--- config.mk ---
export PLATFORM = ihp-sg13g2
export DESIGN_NAME = rc4_decrypt_loop_flat
export DESIGN_NICKNAME = d
export VERILOG_FILES = /design/src/rtl/rc4_decrypt_loop_if.sv /design/src/rtl/rc4_decrypt_loop.sv /design/src/flat_wrapper.sv
export SDC_FILE = /design/constraint.sdc
export NUM_CORES = 1
export LEC_CHECK = 0
export ABC_CLOCK_PERIOD_IN_PS = 1300
export CAP_MARGIN = 20
export CELL_PAD_IN_SITES_DETAIL_PLACEMENT = 0
export CELL_PAD_IN_SITES_GLOBAL_PLACEMENT = 1
export CORE_ASPECT_RATIO = 0.7
export CORE_UTILIZATION = 46
export CTS_CLUSTER_SIZE = 6
export DETAILED_ROUTE_END_ITERATION = 16
export DONT_BUFFER_PORTS = 1
export PLACE_DENSITY = 0.89
export SLEW_MARGIN = 15
export SYNTH_ARGS = -nofsm -noshare
export SYNTH_HDL_FRONTEND = slang
export SYNTH_SLANG_ARGS = --single-unit
export TNS_END_PERCENT = 30
--- constraint.sdc ---
create_clock -name clok -period 1.3 [get_ports clok]
set_input_delay 0 -clock clok [delete_from_list [all_inputs] [get_ports clok]]
set_output_delay 0 -clock clok [all_outputs]
set_load 0.02 [all_outputs]
--- src/rtl/rc4_decrypt_loop_if.sv ---
// Bundle between the RC4 keystream/decrypt stage and its S memory, encrypted ROM,
// decrypted RAM and downstream character checker.
interface rc4_decrypt_loop_if;
    logic       start;
    logic       start_over;
    logic       compared_char;
    logic [7:0] s_addr;
    logic [7:0] s_wdata;
    logic       s_wren;
    logic [7:0] s_rdata;
    logic [4:0] rom_addr;
    logic [7:0] rom_rdata;
    logic [4:0] dec_addr;
    logic [7:0] dec_wdata;
    logic       dec_wren;
    logic [7:0] char_out;
    logic       new_char;
    logic [5:0] k;
    logic       busy;
    logic       done;

    modport slave (
        input  start, start_over, compared_char, s_rdata, rom_rdata,
        output s_addr, s_wdata, s_wren, rom_addr, dec_addr, dec_wdata, dec_wren,
        output char_out, new_char, k, busy, done
    );

    modport master (
        output start, start_over, compared_char, s_rdata, rom_rdata,
        input  s_addr, s_wdata, s_wren, rom_addr, dec_addr, dec_wdata, dec_wren,
        input  char_out, new_char, k, busy, done
    );
endinterface

--- src/rtl/rc4_decrypt_loop.sv ---
// RC4 keystream generator over the S-box built by the earlier loops: decrypts the
// ROM one byte at a time and hands each plaintext character to the checker.
module rc4_decrypt_loop #(
    parameter int MSG_LEN = 32
) (
    input  logic               clok,
    input  logic               resetm,
    rc4_decrypt_loop_if.slave  bus
);
    localparam logic [5:0] LAST_K = 6'(MSG_LEN - 1);

    typedef enum logic [3:0] {
        IDLE, SI_ADDR, SI_WAIT, SI_LATCH, SJ_ADDR, SJ_WAIT, SJ_LATCH,
        WR_I, WR_J, F_ADDR, F_WAIT, F_LATCH, EMIT, WAIT_CMP, DONE
    } state_t;

    state_t     state_q, state_d;
    logic [7:0] i_q, i_d, j_q, j_d;
    logic [7:0] si_q, si_d, sj_q, sj_d;
    logic [7:0] f_q, f_d, enc_q, enc_d;
    logic [5:0] k_q, k_d;
    logic       ack_pend_q, ack_pend_d;
    logic [7:0] s_addr_q, s_addr_d, s_wdata_q, s_wdata_d;
    logic       s_wren_q, s_wren_d;
    logic [4:0] rom_addr_q, rom_addr_d, dec_addr_q, dec_addr_d;
    logic       dec_wren_q, dec_wren_d, new_char_q, new_char_d;
    logic       ack_seen;
    logic [7:0] j_sum;

    // An acknowledge sampled on the edge that leaves EMIT is remembered so WAIT_CMP still honours it.
    assign ack_seen = bus.compared_char | ack_pend_q;
    assign j_sum    = j_q + bus.s_rdata;

    always_ff @(posedge clok or negedge resetm) begin
        if (!resetm) begin
            state_q <= IDLE;
        end else begin
            state_q <= state_d;
        end
    end

    always_comb begin
        state_d = state_q;
        if (bus.start_over) begin
            state_d = IDLE;
        end else begin
            case (state_q)
                IDLE:     if (bus.start) state_d = SI_ADDR;
                SI_ADDR:  state_d = SI_WAIT;
                SI_WAIT:  state_d = SI_LATCH;
                SI_LATCH: state_d = SJ_ADDR;
                SJ_ADDR:  state_d = SJ_WAIT;
                SJ_WAIT:  state_d = SJ_LATCH;
                SJ_LATCH: state_d = WR_I;
                WR_I:     state_d = WR_J;
                WR_J:     state_d = F_ADDR;
                F_ADDR:   state_d = F_WAIT;
                F_WAIT:   state_d = F_LATCH;
                F_LATCH:  state_d = EMIT;
                EMIT:     state_d = WAIT_CMP;
                WAIT_CMP: if (ack_seen) state_d = (k_q == LAST_K) ? DONE : SI_ADDR;
                DONE:     state_d = DONE;
                default:  state_d = IDLE;
            endcase
        end
    end

    // Register loads happen on the edge that ends each state, so the S/ROM reads
    // land exactly two edges after their address and new_char shows during EMIT.
    always_comb begin
        i_d        = i_q;
        j_d        = j_q;
        k_d        = k_q;
        si_d       = si_q;
        sj_d       = sj_q;
        f_d        = f_q;
        enc_d      = enc_q;
        ack_pend_d = ack_pend_q;
        s_addr_d   = s_addr_q;
        s_wdata_d  = s_wdata_q;
        s_wren_d   = 1'b0;
        rom_addr_d = rom_addr_q;
        dec_addr_d = dec_addr_q;
        dec_wren_d = 1'b0;
        new_char_d = 1'b0;
        if (bus.start_over) begin
            i_d        = '0;
            j_d        = '0;
            k_d        = '0;
            ack_pend_d = 1'b0;
        end else begin
            case (state_q)
                IDLE: begin
                    i_d = '0;
                    j_d = '0;
                    k_d = '0;
                    if (bus.start) begin
                        i_d      = 8'd1;
                        s_addr_d = 8'd1;
                    end
                end
                SI_LATCH: begin
                    si_d     = bus.s_rdata;
                    j_d      = j_sum;
                    s_addr_d = j_sum;
                end
                SJ_LATCH: begin
                    sj_d      = bus.s_rdata;
                    s_addr_d  = i_q;
                    s_wdata_d = bus.s_rdata;
                    s_wren_d  = 1'b1;
                end
                WR_I: begin
                    s_addr_d  = j_q;
                    s_wdata_d = si_q;
                    s_wren_d  = 1'b1;
                end
                WR_J: begin
                    s_addr_d   = si_q + sj_q;
                    rom_addr_d = k_q[4:0];
                end
                F_LATCH: begin
                    f_d        = bus.s_rdata;
                    enc_d      = bus.rom_rdata;
                    dec_addr_d = k_q[4:0];
                    dec_wren_d = 1'b1;
                    new_char_d = 1'b1;
                end
                EMIT: ack_pend_d = bus.compared_char;
                WAIT_CMP: begin
                    if (ack_seen) begin
                        ack_pend_d = 1'b0;
                        k_d        = k_q + 6'd1;
                        if (k_q != LAST_K) begin
                            i_d      = i_q + 8'd1;
                            s_addr_d = i_q + 8'd1;
                        end
                    end
                end
                default: ;
            endcase
        end
    end

    always_ff @(posedge clok or negedge resetm) begin
        if (!resetm) begin
            i_q        <= '0;
            j_q        <= '0;
            k_q        <= '0;
            si_q       <= '0;
            sj_q       <= '0;
            f_q        <= '0;
            enc_q      <= '0;
            ack_pend_q <= 1'b0;
            s_addr_q   <= '0;
            s_wdata_q  <= '0;
            s_wren_q   <= 1'b0;
            rom_addr_q <= '0;
            dec_addr_q <= '0;
            dec_wren_q <= 1'b0;
            new_char_q <= 1'b0;
        end else begin
            i_q        <= i_d;
            j_q        <= j_d;
            k_q        <= k_d;
            si_q       <= si_d;
            sj_q       <= sj_d;
            f_q        <= f_d;
            enc_q      <= enc_d;
            ack_pend_q <= ack_pend_d;
            s_addr_q   <= s_addr_d;
            s_wdata_q  <= s_wdata_d;
            s_wren_q   <= s_wren_d;
            rom_addr_q <= rom_addr_d;
            dec_addr_q <= dec_addr_d;
            dec_wren_q <= dec_wren_d;
            new_char_q <= new_char_d;
        end
    end

    // Plaintext is formed from the latched keystream and ciphertext, so it holds across aborts.
    assign bus.char_out  = f_q ^ enc_q;
    assign bus.dec_wdata = f_q ^ enc_q;
    assign bus.dec_addr  = dec_addr_q;
    assign bus.dec_wren  = dec_wren_q;
    assign bus.new_char  = new_char_q;
    assign bus.s_addr    = s_addr_q;
    assign bus.s_wdata   = s_wdata_q;
    assign bus.s_wren    = s_wren_q;
    assign bus.rom_addr  = rom_addr_q;
    assign bus.k         = k_q;
    assign bus.busy      = (state_q != IDLE) && (state_q != DONE);
    assign bus.done      = (state_q == DONE);
endmodule

--- src/flat_wrapper.sv ---
// flat-port wrapper written by rule: the top's interface ports become plain ports
module rc4_decrypt_loop_flat 
#(
    parameter int MSG_LEN = 32
)
  (clok, resetm, bus_start, bus_start_over, bus_compared_char, bus_s_rdata, bus_rom_rdata, bus_s_addr, bus_s_wdata, bus_s_wren, bus_rom_addr, bus_dec_addr, bus_dec_wdata, bus_dec_wren, bus_char_out, bus_new_char, bus_k, bus_busy, bus_done);
  rc4_decrypt_loop_if bus_i ();
  input  logic clok;
  input  logic resetm;
  input wire logic [$bits(bus_i.start)-1:0] bus_start;
  input wire logic [$bits(bus_i.start_over)-1:0] bus_start_over;
  input wire logic [$bits(bus_i.compared_char)-1:0] bus_compared_char;
  input wire logic [$bits(bus_i.s_rdata)-1:0] bus_s_rdata;
  input wire logic [$bits(bus_i.rom_rdata)-1:0] bus_rom_rdata;
  output wire logic [$bits(bus_i.s_addr)-1:0] bus_s_addr;
  output wire logic [$bits(bus_i.s_wdata)-1:0] bus_s_wdata;
  output wire logic [$bits(bus_i.s_wren)-1:0] bus_s_wren;
  output wire logic [$bits(bus_i.rom_addr)-1:0] bus_rom_addr;
  output wire logic [$bits(bus_i.dec_addr)-1:0] bus_dec_addr;
  output wire logic [$bits(bus_i.dec_wdata)-1:0] bus_dec_wdata;
  output wire logic [$bits(bus_i.dec_wren)-1:0] bus_dec_wren;
  output wire logic [$bits(bus_i.char_out)-1:0] bus_char_out;
  output wire logic [$bits(bus_i.new_char)-1:0] bus_new_char;
  output wire logic [$bits(bus_i.k)-1:0] bus_k;
  output wire logic [$bits(bus_i.busy)-1:0] bus_busy;
  output wire logic [$bits(bus_i.done)-1:0] bus_done;
  assign bus_i.start = bus_start;
  assign bus_i.start_over = bus_start_over;
  assign bus_i.compared_char = bus_compared_char;
  assign bus_i.s_rdata = bus_s_rdata;
  assign bus_i.rom_rdata = bus_rom_rdata;
  assign bus_s_addr = bus_i.s_addr;
  assign bus_s_wdata = bus_i.s_wdata;
  assign bus_s_wren = bus_i.s_wren;
  assign bus_rom_addr = bus_i.rom_addr;
  assign bus_dec_addr = bus_i.dec_addr;
  assign bus_dec_wdata = bus_i.dec_wdata;
  assign bus_dec_wren = bus_i.dec_wren;
  assign bus_char_out = bus_i.char_out;
  assign bus_new_char = bus_i.new_char;
  assign bus_k = bus_i.k;
  assign bus_busy = bus_i.busy;
  assign bus_done = bus_i.done;
  rc4_decrypt_loop #(.MSG_LEN(MSG_LEN)) u_core (.clok(clok), .resetm(resetm), .bus(bus_i));
endmodule
==> qor.txt, run 1 <==
========================================================================================
Status                                                                      finished, violations left
Violated checks                                                             negative hold slack, max-fanout violations, negative setup slack
Routed Metal3 length                                                            10.21 mm
Synth Instances                                                                      597
# setup viols final                                                                    8
Type of destination of the critical path                                       flip-flop
Final worst path period share                                                     112.3%
Area of the placeable core                                                     20310 µm²
Sequential-to-total area share from yosys stat                                    43.81%
Critical-path maximum fanout                                                           4
Worst reg-to-reg setup slack                                                     -160 ps
Internal power of the cells                                                     6.184 mW
Share of power burned in registers                                                 53.5%
I/O Pins                                                                              74
Netlist area before placement                                                   9729 µm²
Kind of critical path                                                       flip-flop to flip-flop
RSZ-0062 raised after global routing                                                true
Kind of start point of the critical path                                       flip-flop
Initial core utilization                                                          47.91%
Mean routed wirelength per cell                                                 29.41 µm
Sum of routed wire segments on Metal2                                           10.58 mm
Power per unit of standard cell area                                        667.2 nW/µm²
Share of final-layout standard cells stronger than drive strength 1               13.69%
Final WS setup                                                                 -159.4 ps
Cell Area, Placed                                                               9954 µm²
Vias in the first global route                                                      4710
Arrival time reported for the critical path endpoint                             1630 ps
Per-cell via count in the routed design                                            6.568
Remaining design rule violation count                                                  0
Number of buffers created by CTS                                                      17
Layout fillers                                                                      1040
Estimated wirelength of the detail-placed design                                15.08 mm
Distinct cell type count of the synthesized netlist                                   41
Number of violations of the max-capacitance limit                                      0
Mean area per synthesized cell                                                 16.30 µm²
Switching Power                                                                 1.548 mW
Slew margin rel.                                                                  83.81%
Clock tree from TritonCTS                                                           done
Synth Register Bits                                                                   87
CTS Root Buffer Type                                                        sg13g2_buf_8
Portion of total power attributed to combinational logic                           11.0%
Tap cell instance count                                                                0
Initial antenna violation count                                                        0
Path depth of the worst reg2reg path                                                   9
Final slew viol count                                                                  0
Area growth from synthesis to layout                                              19.12%
Clk Latency, worst-skew pair                                                      300 ps
Total number of yosys warnings                                                         1
Routed length on Metal4                                                           862 µm
Die outline area                                                               32720 µm²
Vias after detailed routing                                                         4847
Number of max-fanout violations in the final report                                    1
Type of the most critical hold path                                         input pin to asynchronous set/reset pin
Final global-route overflow total                                                      0
Maximum vdd drop                                                               0.01082 V
Final design area excluding fillers                                            11590 µm²
Width of the chip                                                               208.8 µm
Number of nets in the synthesized netlist                                            618
Leakage power of the design                                                     630.9 nW
Total number of nets in the final design                                             752
Count of final hold-check violations                                                  87
Maximum clock skew at final layout                                              14.67 ps
Last weighted congestion value of the routability-driven placer                   0.5014
Number of search-and-repair iterations in the first detailed-routing pass              5
Buffers on Ports                                                                       0
Drt total wl                                                                    21.71 mm
Portion of total power attributed to the clock network                             35.5%
Number of nets with antenna violations after routing                                   0
Yosys top cell by area                                                      sg13g2_dfrbpq_1
Antenna diodes                                                                         0
Cell types occupying the most area after synthesis                          sg13g2_dfrbpq_1 (44%), sg13g2_mux2_1 (7.8%), sg13g2_o21ai_1 (5.8%)
Clock H-tree levels                                                                    4
Worst-case setup slack after placement                                         -116.5 ps
Required time of the critical path                                               1470 ps
Min Clock Period, post-route                                                     1459 ps
Clock transition at the registers of the reported paths                            30 ps
Total global routing track utilization                                            8.691%
DIE HEIGHT                                                                      156.7 µm
Initial detailed-routing violation count                                             374
Transition time at the pin with the least slew margin                           405.9 ps
First-pass GRT wire length                                                      32.64 mm
Maximum number of pins on one net before global-route repair                          88
Standard-cell rows                                                                    31
Hold WS                                                                        -173.7 ps
Switching share of power                                                          20.01%
Worst-case clock buffer depth                                                          2
Sinks on Clock Net                                                                    87
Hold-fix buffer count after cts                                                       20
Top-area cell type share of the netlist area                                      43.81%
Fmax                                                                           685.2 MHz
========================================================================================
-- cell usage in the layout, fill, tap and decap left out, types with 6 or more instances in the layout --
cell type,n
sg13g2_nand3_1,18
sg13g2_mux2_1,42
sg13g2_buf_2,15
sg13g2_a221oi_1,9
sg13g2_buf_1,120
sg13g2_xor2_1,19
sg13g2_nor2_1,42
sg13g2_nand2_2,9
sg13g2_a21o_1,11
sg13g2_dfrbpq_1,82
sg13g2_and2_1,20
sg13g2_buf_8,10
sg13g2_dlygate4sd3_1,19
sg13g2_nand2_1,51
sg13g2_nor2_2,7
sg13g2_buf_16,16
sg13g2_nor3_1,11
sg13g2_nand3b_1,6
sg13g2_o21ai_1,62
sg13g2_buf_4,11
sg13g2_a21oi_1,36
sg13g2_nand2b_1,9
sg13g2_or2_1,9
sg13g2_xnor2_1,9
sg13g2_a22oi_1,15
sg13g2_inv_1,26
-- area by class of cell --
type,count,area (µm²),share of cell area (%)
inverters,18,99.79,0.8611
repair buffers,175,1704,14.70
flip-flops and latches,87,4271,36.86
clock inverters,9,48.99,0.4227
clock buffers,17,749.3,6.466
multi-input cells,432,4716,40.69
-- state kept, by name, indices dropped and copies added, names as in the netlist --
| register | flops |
|---|---|
| u_core.bus.s_wren | 1 |
| u_core.j_q | 8 |
| u_core.f_q | 8 |
| u_core.bus.s_wdata | 8 |
| u_core.bus.dec_wren | 1 |
| u_core.bus.k | 6 |
| u_core.state_q | 4 |
| u_core.bus.rom_addr | 5 |
| u_core.i_q | 8 |
| u_core.bus.s_addr | 8 |
| u_core.ack_pend_q | 1 |
| u_core.sj_q | 8 |
| u_core.si_q | 8 |
| u_core.enc_q | 8 |
| u_core.bus.dec_addr | 5 |
-- logic make-up (layout without fill, tap and decap cells) --
group	count (synthesis)	after routing	synth area share, %
muxes	46	46	8.654
AOI/OAI and AO/OA	138	138	14.11
DFF	87	87	43.81
and+or+nand+nor	220	220	20.57
buffers and inverters	78	219	8.673
xor gates and xnor gates	28	28	4.178
-- timing repair --
action / 4_1_cts / 5_1_grt
pin swaps: 14 / 35
resized for setup: 15 / 35
hold endpoints to repair: 148 / 81
setup endpoints to repair: 34 / 60
setup buffers: 11 / 28
-- critical path, stage by stage (launching register included) --
cell and delay (ps):
sg13g2_dfrbpq_1 220, sg13g2_a22oi_1 120, sg13g2_nor4_2 170, sg13g2_or2_1 130, sg13g2_buf_2 100, sg13g2_buf_1 80
sg13g2_a221oi_1 110, sg13g2_nor4_2 150, sg13g2_a21o_1 150, sg13g2_a21o_1 100
-- power groups by stage --
stage / Sequential, mW / Combinational, mW / Clock [mW]
2_1_floorplan: 4.09 / 0.612 / 0
3_3_place_gp: 4.16 / 0.687 / 0
3_5_place_dp: 4.17 / 0.715 / 0
4_1_cts: 4.14 / 0.797 / 2.77
5_1_grt: 4.16 / 0.929 / 2.87
6_report: 4.14 / 0.849 / 2.74
-- per-stage QoR --
| step | cells | total power [mW] | hold WS (ps) | setup TNS [ps] | utilization [%] |
|---|---|---|---|---|---|
| after floorplan | 597 | 4.705 | 97.01 | -41.26 | - |
| after global placement | 653 | 4.846 | 60.41 | -15.41 | 49.02 |
| after detailed placement | 653 | 4.880 | 63.00 | -444.3 | 49.02 |
| after CTS | 710 | 7.710 | -105.9 | -415.6 | 55.28 |
| after global routing | 738 | 7.962 | -96.67 | -2085 | 57.07 |
| final | 738 | 7.732 | -173.7 | -946.0 | 57.07 |
-- path summary, 6_finish.rpt --
kind,from,endpoint
worst max-delay path,u_core.j_q[1]$_DFFE_PN0P_,u_core.j_q[6]$_DFFE_PN0P_
worst min-delay path,resetm,u_core.j_q[6]$_DFFE_PN0P_
worst max register to register,u_core.j_q[1]$_DFFE_PN0P_,u_core.j_q[6]$_DFFE_PN0P_
worst min register to register,u_core.i_q[7]$_DFFE_PN0P_,u_core.i_q[7]$_DFFE_PN0P_
max in group asynchronous,resetm,u_core.bus.k[0]$_DFFE_PN0P_
min in group clok,bus_s_rdata[4],u_core.bus.s_addr[4]$_DFFE_PN0P_
-- per-layer routing --
| layer | part of all wire [%] | vias up | track usage [%] |
|---|---|---|---|
| Metal1 | - | 2393 | - |
| Metal4 | 4.0 | 6 | 0.1263 |
| Metal2 | 49 | 2281 | 20.76 |
| Metal3 | 47 | 167 | 14.65 |
| Metal5 | 0.25 | - | 0 |
-- Yosys cell counts, drive strengths merged --
library cell	n
a21o	11
a21oi	41
a221oi	9
a22oi	15
and2	21
and3	4
and4	4
buf	60
dfrbpq	87
inv	18
mux2	46
nand2	60
nand2b	10
nand3	18
nand3b	6
nand4	2
nor2	49
nor2b	7
nor3	16
nor4	7
o21ai	62
or2	10
or3	3
or4	3
xnor2	9
xor2	19
(Power assumes the default switching activity.)
==> run 2, diff against run 1 <==
- CORE_UTILIZATION: 46 -> 45
- PLACE_DENSITY: 0.89 -> 0.87
- SETUP_SLACK_MARGIN: not set -> 0.3
==> qor.txt, run 2 (synthesis gave the netlist of run 1 again) <==
========================================================================================
Cell Area, Placed                                                               9956 µm²
Tap cell instance count                                                                0
GRT Metal2 Usage                                                                  21.04%
Type of the most critical hold path                                         input pin to asynchronous set/reset pin
Violated checks                                                             negative hold slack, max-fanout violations, negative setup slack
Initial core utilization                                                          45.91%
Min Clock Period, post-route                                                     1359 ps
Busiest grt layer                                                                 Metal2
Drt total wl                                                                    23.07 mm
Number of nets with antenna violations after routing                                   0
Area growth from synthesis to layout                                              26.50%
Layout fillers                                                                      1057
Number of violations of the max-capacitance limit                                      0
Initial detailed-routing violation count                                             380
Placed cell count                                                                    640
Area of the placeable core                                                     21190 µm²
Power per unit of standard cell area                                        642.0 nW/µm²
Kind of critical path                                                       flip-flop to flip-flop
Clk Latency, worst-skew pair                                                      300 ps
I/O Pins                                                                              74
Type of destination of the critical path                                       flip-flop
Vias in the first global route                                                      4799
Final WS setup                                                                 -59.32 ps
Critical-path maximum fanout                                                           4
Maximum number of pins on one net before global-route repair                          88
Maximum clock skew at final layout                                              12.50 ps
# setup viols final                                                                    6
Remaining design rule violation count                                                  0
Number of buffers created by CTS                                                      17
Routed Metal3 length                                                            10.84 mm
Final design area excluding fillers                                            12310 µm²
Leakage power of the design                                                     664.4 nW
GR Metal3 Demand/Resource                                                         15.02%
Buffers on Ports                                                                       0
Total number of nets in the final design                                             756
Metal4 Resource Use GR                                                                0%
Transition time at the pin with the least slew margin                           392.6 ps
Initial antenna violation count                                                        0
Multi-input gate area                                                           4903 µm²
Count of final hold-check violations                                                  87
Last weighted congestion value of the routability-driven placer                   0.4920
Kind of start point of the critical path                                       flip-flop
Arrival time reported for the critical path endpoint                             1510 ps
Width of the chip                                                               210.7 µm
First-pass GRT wire length                                                      33.39 mm
Sinks on Clock Net                                                                    87
Number of max-fanout violations in the final report                                    1
Worst-case clock buffer depth                                                          2
Hold WS                                                                        -174.9 ps
Final global-route overflow total                                                      0
Number of search-and-repair iterations in the first detailed-routing pass              5
Maximum vdd drop                                                               0.01143 V
Standard-cell rows                                                                    32
DIE HEIGHT                                                                      158.0 µm
Clock tree from TritonCTS                                                           done
Mean routed wirelength per cell                                                 30.84 µm
Sum of routed wire segments on Metal2                                           11.08 mm
RSZ-0062 raised after global routing                                                true
CTS Root Buffer Type                                                        sg13g2_buf_8
Status                                                                      finished, violations left
Most used cells in the layout excluding fill and tap cells                  sg13g2_buf_1 (107), sg13g2_dfrbpq_1 (75), sg13g2_o21ai_1 (62), sg13g2_nand2_1 (44), sg13g2_mux2_1 (42)
Final slew viol count                                                                  0
Estimated wirelength of the detail-placed design                                15.45 mm
Reg area                                                                        4284 µm²
Total global routing track utilization                                            8.829%
Hold-fix buffer count after cts                                                       19
Final worst path period share                                                     104.6%
Per-cell via count in the routed design                                            6.705
Post-layout instance count excluding filler cells                                    748
Die outline area                                                               33300 µm²
Fmax                                                                           735.7 MHz
Routed length on Metal4                                                         1.133 mm
Clock transition at the registers of the reported paths                            30 ps
Slew margin rel.                                                                  84.34%
Leading cell type in the layout, fill and taps excluded                     sg13g2_buf_1
Antenna diodes                                                                         0
Vias after detailed routing                                                         5015
Required time of the critical path                                               1450 ps
Share of final-layout standard cells stronger than drive strength 1               23.53%
Clock H-tree levels                                                                    4
========================================================================================
## run 2: cell count changes in the layout (fill, tap and decap cells not counted), sizes merged
cell         previous run  this run
buf                   172       183
dlygate4sd2             1         0
## run 2: metal layers
metal,vias to the layer above,share of wire [%]
Metal2,2398,48
Metal1,2409,-
Metal4,2,4.9
Metal5,-,0.043
Metal3,206,47
## run 2: where the power goes
part | internal, mW | total, mW | switching (mW)
combinational | 0.450 | 0.937 | 0.486
clock | 1.91 | 2.81 | 0.902
sequential | 3.93 | 4.15 | 0.215
## run 2: critical path, stage by stage, from the launching register on
cell and delay (ps):
sg13g2_dfrbpq_1 210, sg13g2_buf_1 130, sg13g2_xnor2_1 150, sg13g2_a21oi_1 90, sg13g2_or3_1 160, sg13g2_a221oi_1 340
sg13g2_o21ai_1 130
## run 2: through the flow
stage          TNS (ps)  hold slack (ps)  setup slack (ps)  total power, mW  util, %
2_1_floorplan    -23.28            97.01            -23.28            4.717        -
3_3_place_gp     -199.2            61.43            -118.1            4.862    46.98
3_5_place_dp     -339.3            62.49            -100.8            4.887    46.98
4_1_cts          -179.5           -113.7            -37.96            7.814    54.56
5_1_grt           -1329           -146.1            -205.3            8.129    58.07
6_report         -149.0           -174.9            -59.32            7.902    58.07
## run 2: layout make-up
class,instances,share of cell area (%)
clock buffers,23,6.443
flip-flops and latches,87,34.81
inverters,18,0.8551
clock inverters,9,0.3981
multi-input cells,432,39.83
repair buffers,179,17.66
## run 2: timing repair
item                       4_1_cts  5_1_grt
setup buffers                   31       24
hold endpoints to repair       147       87
setup endpoints to repair       88       88
resized for setup               45       87
pin swaps                       36       46
cloned                           0        0
## run 2: worst paths after layout
path                       slack (ps)                          start  cells after the start                               end
min in group clok                  20                 bus_s_rdata[1]                      4         u_core.j_q[1]$_DFFE_PN0P_
max reg2reg                       -60     u_core.si_q[0]$_DFFE_PN0P_                      6  u_core.bus.s_addr[0]$_DFFE_PN0P_
min                              -170                         resetm                      0         u_core.j_q[5]$_DFFE_PN0P_
max                               -60     u_core.si_q[0]$_DFFE_PN0P_                      6  u_core.bus.s_addr[0]$_DFFE_PN0P_
max in group asynchronous        1430                         resetm                      0        u_core.si_q[7]$_DFFE_PN0P_
min reg2reg                       310  u_core.ack_pend_q$_DFFE_PN0P_                      2     u_core.ack_pend_q$_DFFE_PN0P_
==> run 3, diff against run 2 <==
--- a/config.mk
+++ b/config.mk
@@ -7,2 +7,3 @@
 export LEC_CHECK = 0
+export ABC_AREA = 1
 export ABC_CLOCK_PERIOD_IN_PS = 1300
@@ -12,3 +13,3 @@
 export CORE_ASPECT_RATIO = 0.7
-export CORE_UTILIZATION = 45
+export CORE_UTILIZATION = 44
 export CTS_CLUSTER_SIZE = 6
==> constraint.sdc (replaced) <==
create_clock -name clok -period 1.3 [get_ports clok]
set_input_delay 0.26 -clock clok [delete_from_list [all_inputs] [get_ports clok]]
set_output_delay 0.26 -clock clok [all_outputs]
set_load 0.02 [all_outputs]
==> qor.txt, run 3 <==
========================================================================================
RSZ-0062 raised after global routing                                                true
CTS Root Buffer Type                                                        sg13g2_buf_8
Fmax                                                                           748.2 MHz
Number of buffers created by CTS                                                      17
Tap cell instance count                                                                0
Number of max-fanout violations in the final report                                    1
Worst-case setup slack after placement                                         -30.84 ps
Kind of critical path                                                       flip-flop to flip-flop
Vias after detailed routing                                                         4177
Placed cell count                                                                    577
Sinks on Clock Net                                                                    87
Cell types occupying the most area after synthesis                          sg13g2_dfrbpq_1 (52%), sg13g2_o21ai_1 (9.2%), sg13g2_nand2_1 (7.7%)
Clk Latency, worst-skew pair                                                      300 ps
Maximum clock skew at final layout                                              6.268 ps
Kind of start point of the critical path                                       flip-flop
Final core area utilization                                                       59.40%
Min Clock Period, post-route                                                     1337 ps
DIE HEIGHT                                                                      149.5 µm
Cells along the critical path                                               nand2_2 > nor2_2 > nand2_2 > nor3_2 > buf_1 > a21oi_2 > nand2_2 > inv_2 > nand3_1 > buf_8 > inv_8 > buf_8 > and3_1 > a22oi_1
Clock tree from TritonCTS                                                           done
Initial antenna violation count                                                        0
Slowest cell on crit path                                                   sg13g2_dfrbpq_2
First-pass GRT wire length                                                      28.42 mm
Layout fillers                                                                       948
Die outline area                                                               29700 µm²
Area of the placeable core                                                     17890 µm²
Number of nets in the synthesized netlist                                            547
Count of final hold-check violations                                                   0
Hold-fix buffer count after cts                                                        0
Estimated wirelength of the detail-placed design                                12.65 mm
Final worst path period share                                                     102.8%
Synth Register Bits                                                                   87
Final slew viol count                                                                  0
Distinct cell type count of the synthesized netlist                                   33
Number of violations of the max-capacitance limit                                      0
Worst-case clock buffer depth                                                          2
Maximum vdd drop                                                               0.01797 V
Power per unit of standard cell area                                        726.2 nW/µm²
Vias in the first global route                                                      4193
Most used cells in the layout excluding fill and tap cells                  sg13g2_buf_1 (137), sg13g2_o21ai_1 (84), sg13g2_nand2_1 (74), sg13g2_dfrbpq_1 (60), sg13g2_inv_1 (45)
Per-cell via count in the routed design                                            5.916
Total number of yosys warnings                                                         1
Type of the most critical hold path                                         input pin to flip-flop
Final global-route overflow total                                                      0
Initial detailed-routing violation count                                             309
Leading cell type in the layout, fill and taps excluded                     sg13g2_buf_1
Mean routed wirelength per cell                                                 26.32 µm
Total global routing track utilization                                            8.409%
Post-layout instance count excluding filler cells                                    706
Width of the chip                                                               198.6 µm
Share of final-layout standard cells stronger than drive strength 1               24.50%
Final WS setup                                                                 -36.60 ps
Instance count along the most critical hold path                                       1
Mean area per synthesized cell                                                 15.68 µm²
Maximum number of pins on one net before global-route repair                          88
Leakage power of the design                                                     530.3 nW
Synth Instances                                                                      526
Standard-cell rows                                                                    29
Total number of nets in the final design                                             714
Yosys top cell by area                                                      sg13g2_dfrbpq_1
Worst reg-to-reg setup slack                                                      -40 ps
Slew margin rel.                                                                  83.20%
Transition time at the pin with the least slew margin                           421.4 ps
Arrival time reported for the critical path endpoint                             1500 ps
# setup viols final                                                                   14
Clock transition at the registers of the reported paths                            30 ps
Top post-synthesis cells by count                                           sg13g2_dfrbpq_1 (87), sg13g2_nand2_1 (87), sg13g2_o21ai_1 (84)
Last weighted congestion value of the routability-driven placer                   0.5365
Remaining design rule violation count                                                  0
Initial core utilization                                                          46.10%
Number of search-and-repair iterations in the first detailed-routing pass              4
Status                                                                      finished, violations left
Most common cell on crit path                                               sg13g2_nand2_2
Type of destination of the critical path                                       flip-flop
Terminus of the critical flop-to-flop path                                  u_core.bus.s_addr[4]$_DFFE_PN0P_
Netlist area before placement                                                   8246 µm²
Required time of the critical path                                               1470 ps
Hold Path Origin                                                            bus_start_over
I/O Pins                                                                              74
Number of nets with antenna violations after routing                                   0
Drt total wl                                                                    18.58 mm
Violated checks                                                             max-fanout violations, negative setup slack
Top-area cell type share of the netlist area                                      51.68%
Area growth from synthesis to layout                                              28.87%
Primary FF master, synth                                                    sg13g2_dfrbpq_1
Antenna diodes                                                                         0
Max stage delay on crit path                                                      200 ps
Path depth of the worst reg2reg path                                                  14
Sink of the worst hold path                                                 u_core.j_q[5]$_DFFE_PN0P_
Critical-path maximum fanout                                                           4
Buffers on Ports                                                                       0
Clock H-tree levels                                                                    4
Origin of the critical flop-to-flop path                                    u_core.state_q[3]$_DFFE_PN0P_
Sequential-to-total area share from yosys stat                                    51.68%
========================================================================================
-- run 3: area by class of cell --
cell class | count | area [µm²] | area share [%]
clock buffers | 23 | 792.9 | 7.461
clock inverters | 9 | 48.99 | 0.4610
inverters | 50 | 315.7 | 2.971
multi-input cells | 364 | 3593 | 33.81
repair buffers | 173 | 1566 | 14.73
flip-flops and latches | 87 | 4311 | 40.57
-- run 3: layer usage --
layer   vias to the layer above  routed length, µm  GRT usage, %  share of wire, %
Metal5                        -                 17             0             0.091
Metal4                        2                606        0.1526               3.3
Metal3                      126               8801         14.27                47
Metal2                     1913               9159         19.83                49
Metal1                     2136                  -             -                 -
-- run 3: how the worst max path moves through the flow --
stage / from / to / slack, ps / cells after the start
floorplan: bus_s_rdata[0] / u_core.bus.s_addr[7]$_DFFE_PN0P_ / 50 / 16
finish: u_core.state_q[3]$_DFFE_PN0P_ / u_core.bus.s_addr[4]$_DFFE_PN0P_ / -40 / 14
global placement: bus_s_rdata[1] / u_core.bus.s_addr[7]$_DFFE_PN0P_ / 7 / 17
CTS: u_core.state_q[2]$_DFFE_PN0P_ / u_core.i_q[0]$_DFFE_PN0P_ / 30 / 15
detailed placement: bus_s_rdata[1] / u_core.bus.s_addr[7]$_DFFE_PN0P_ / -30 / 17
global route: u_core.state_q[3]$_DFFE_PN0P_ / u_core.i_q[0]$_DFFE_PN0P_ / -130 / 15
-- run 3: metrics by stage --
stage	area, µm²	hold slack [ps]	setup TNS, ps	power, mW
3_3_place_gp	8626	289.5	0	4.752
2_1_floorplan	8272	276.1	0	4.575
4_1_cts	10250	45.47	0	7.689
6_report	10630	40.28	-274.1	7.717
5_1_grt	10630	40.59	-2685	7.967
3_5_place_dp	8626	300.6	-82.62	4.768
-- run 3: repair_timing --
item | CTS | global route
endpoints found under the setup margin | 97 | 105
resized for setup | 59 | 44
setup buffers | 71 | 26
pin swaps | 25 | 29
-- run 3: power breakdown --
group          switching, mW  internal (mW)  total (mW)
clock network          0.902           1.91        2.82
registers              0.221           3.99        4.21
logic                  0.368          0.323       0.691
total                   1.49           6.23        7.72
-- run 3: cells by family after synthesis --
| family | share of synthesized area [%] |
|---|---|
| compound gates | 13.51 |
| xor+xnor | 3.873 |
| buf+inv | 6.491 |
| flops | 51.68 |
| mux | 2.420 |
| simple gates | 22.02 |
-- run 3: critical path, delay by kind of cell (launching register included) --
kind            cells  cell delay, ps
simple gates        7             550
buf+inv             5             350
flops               1             200
compound gates      2             120
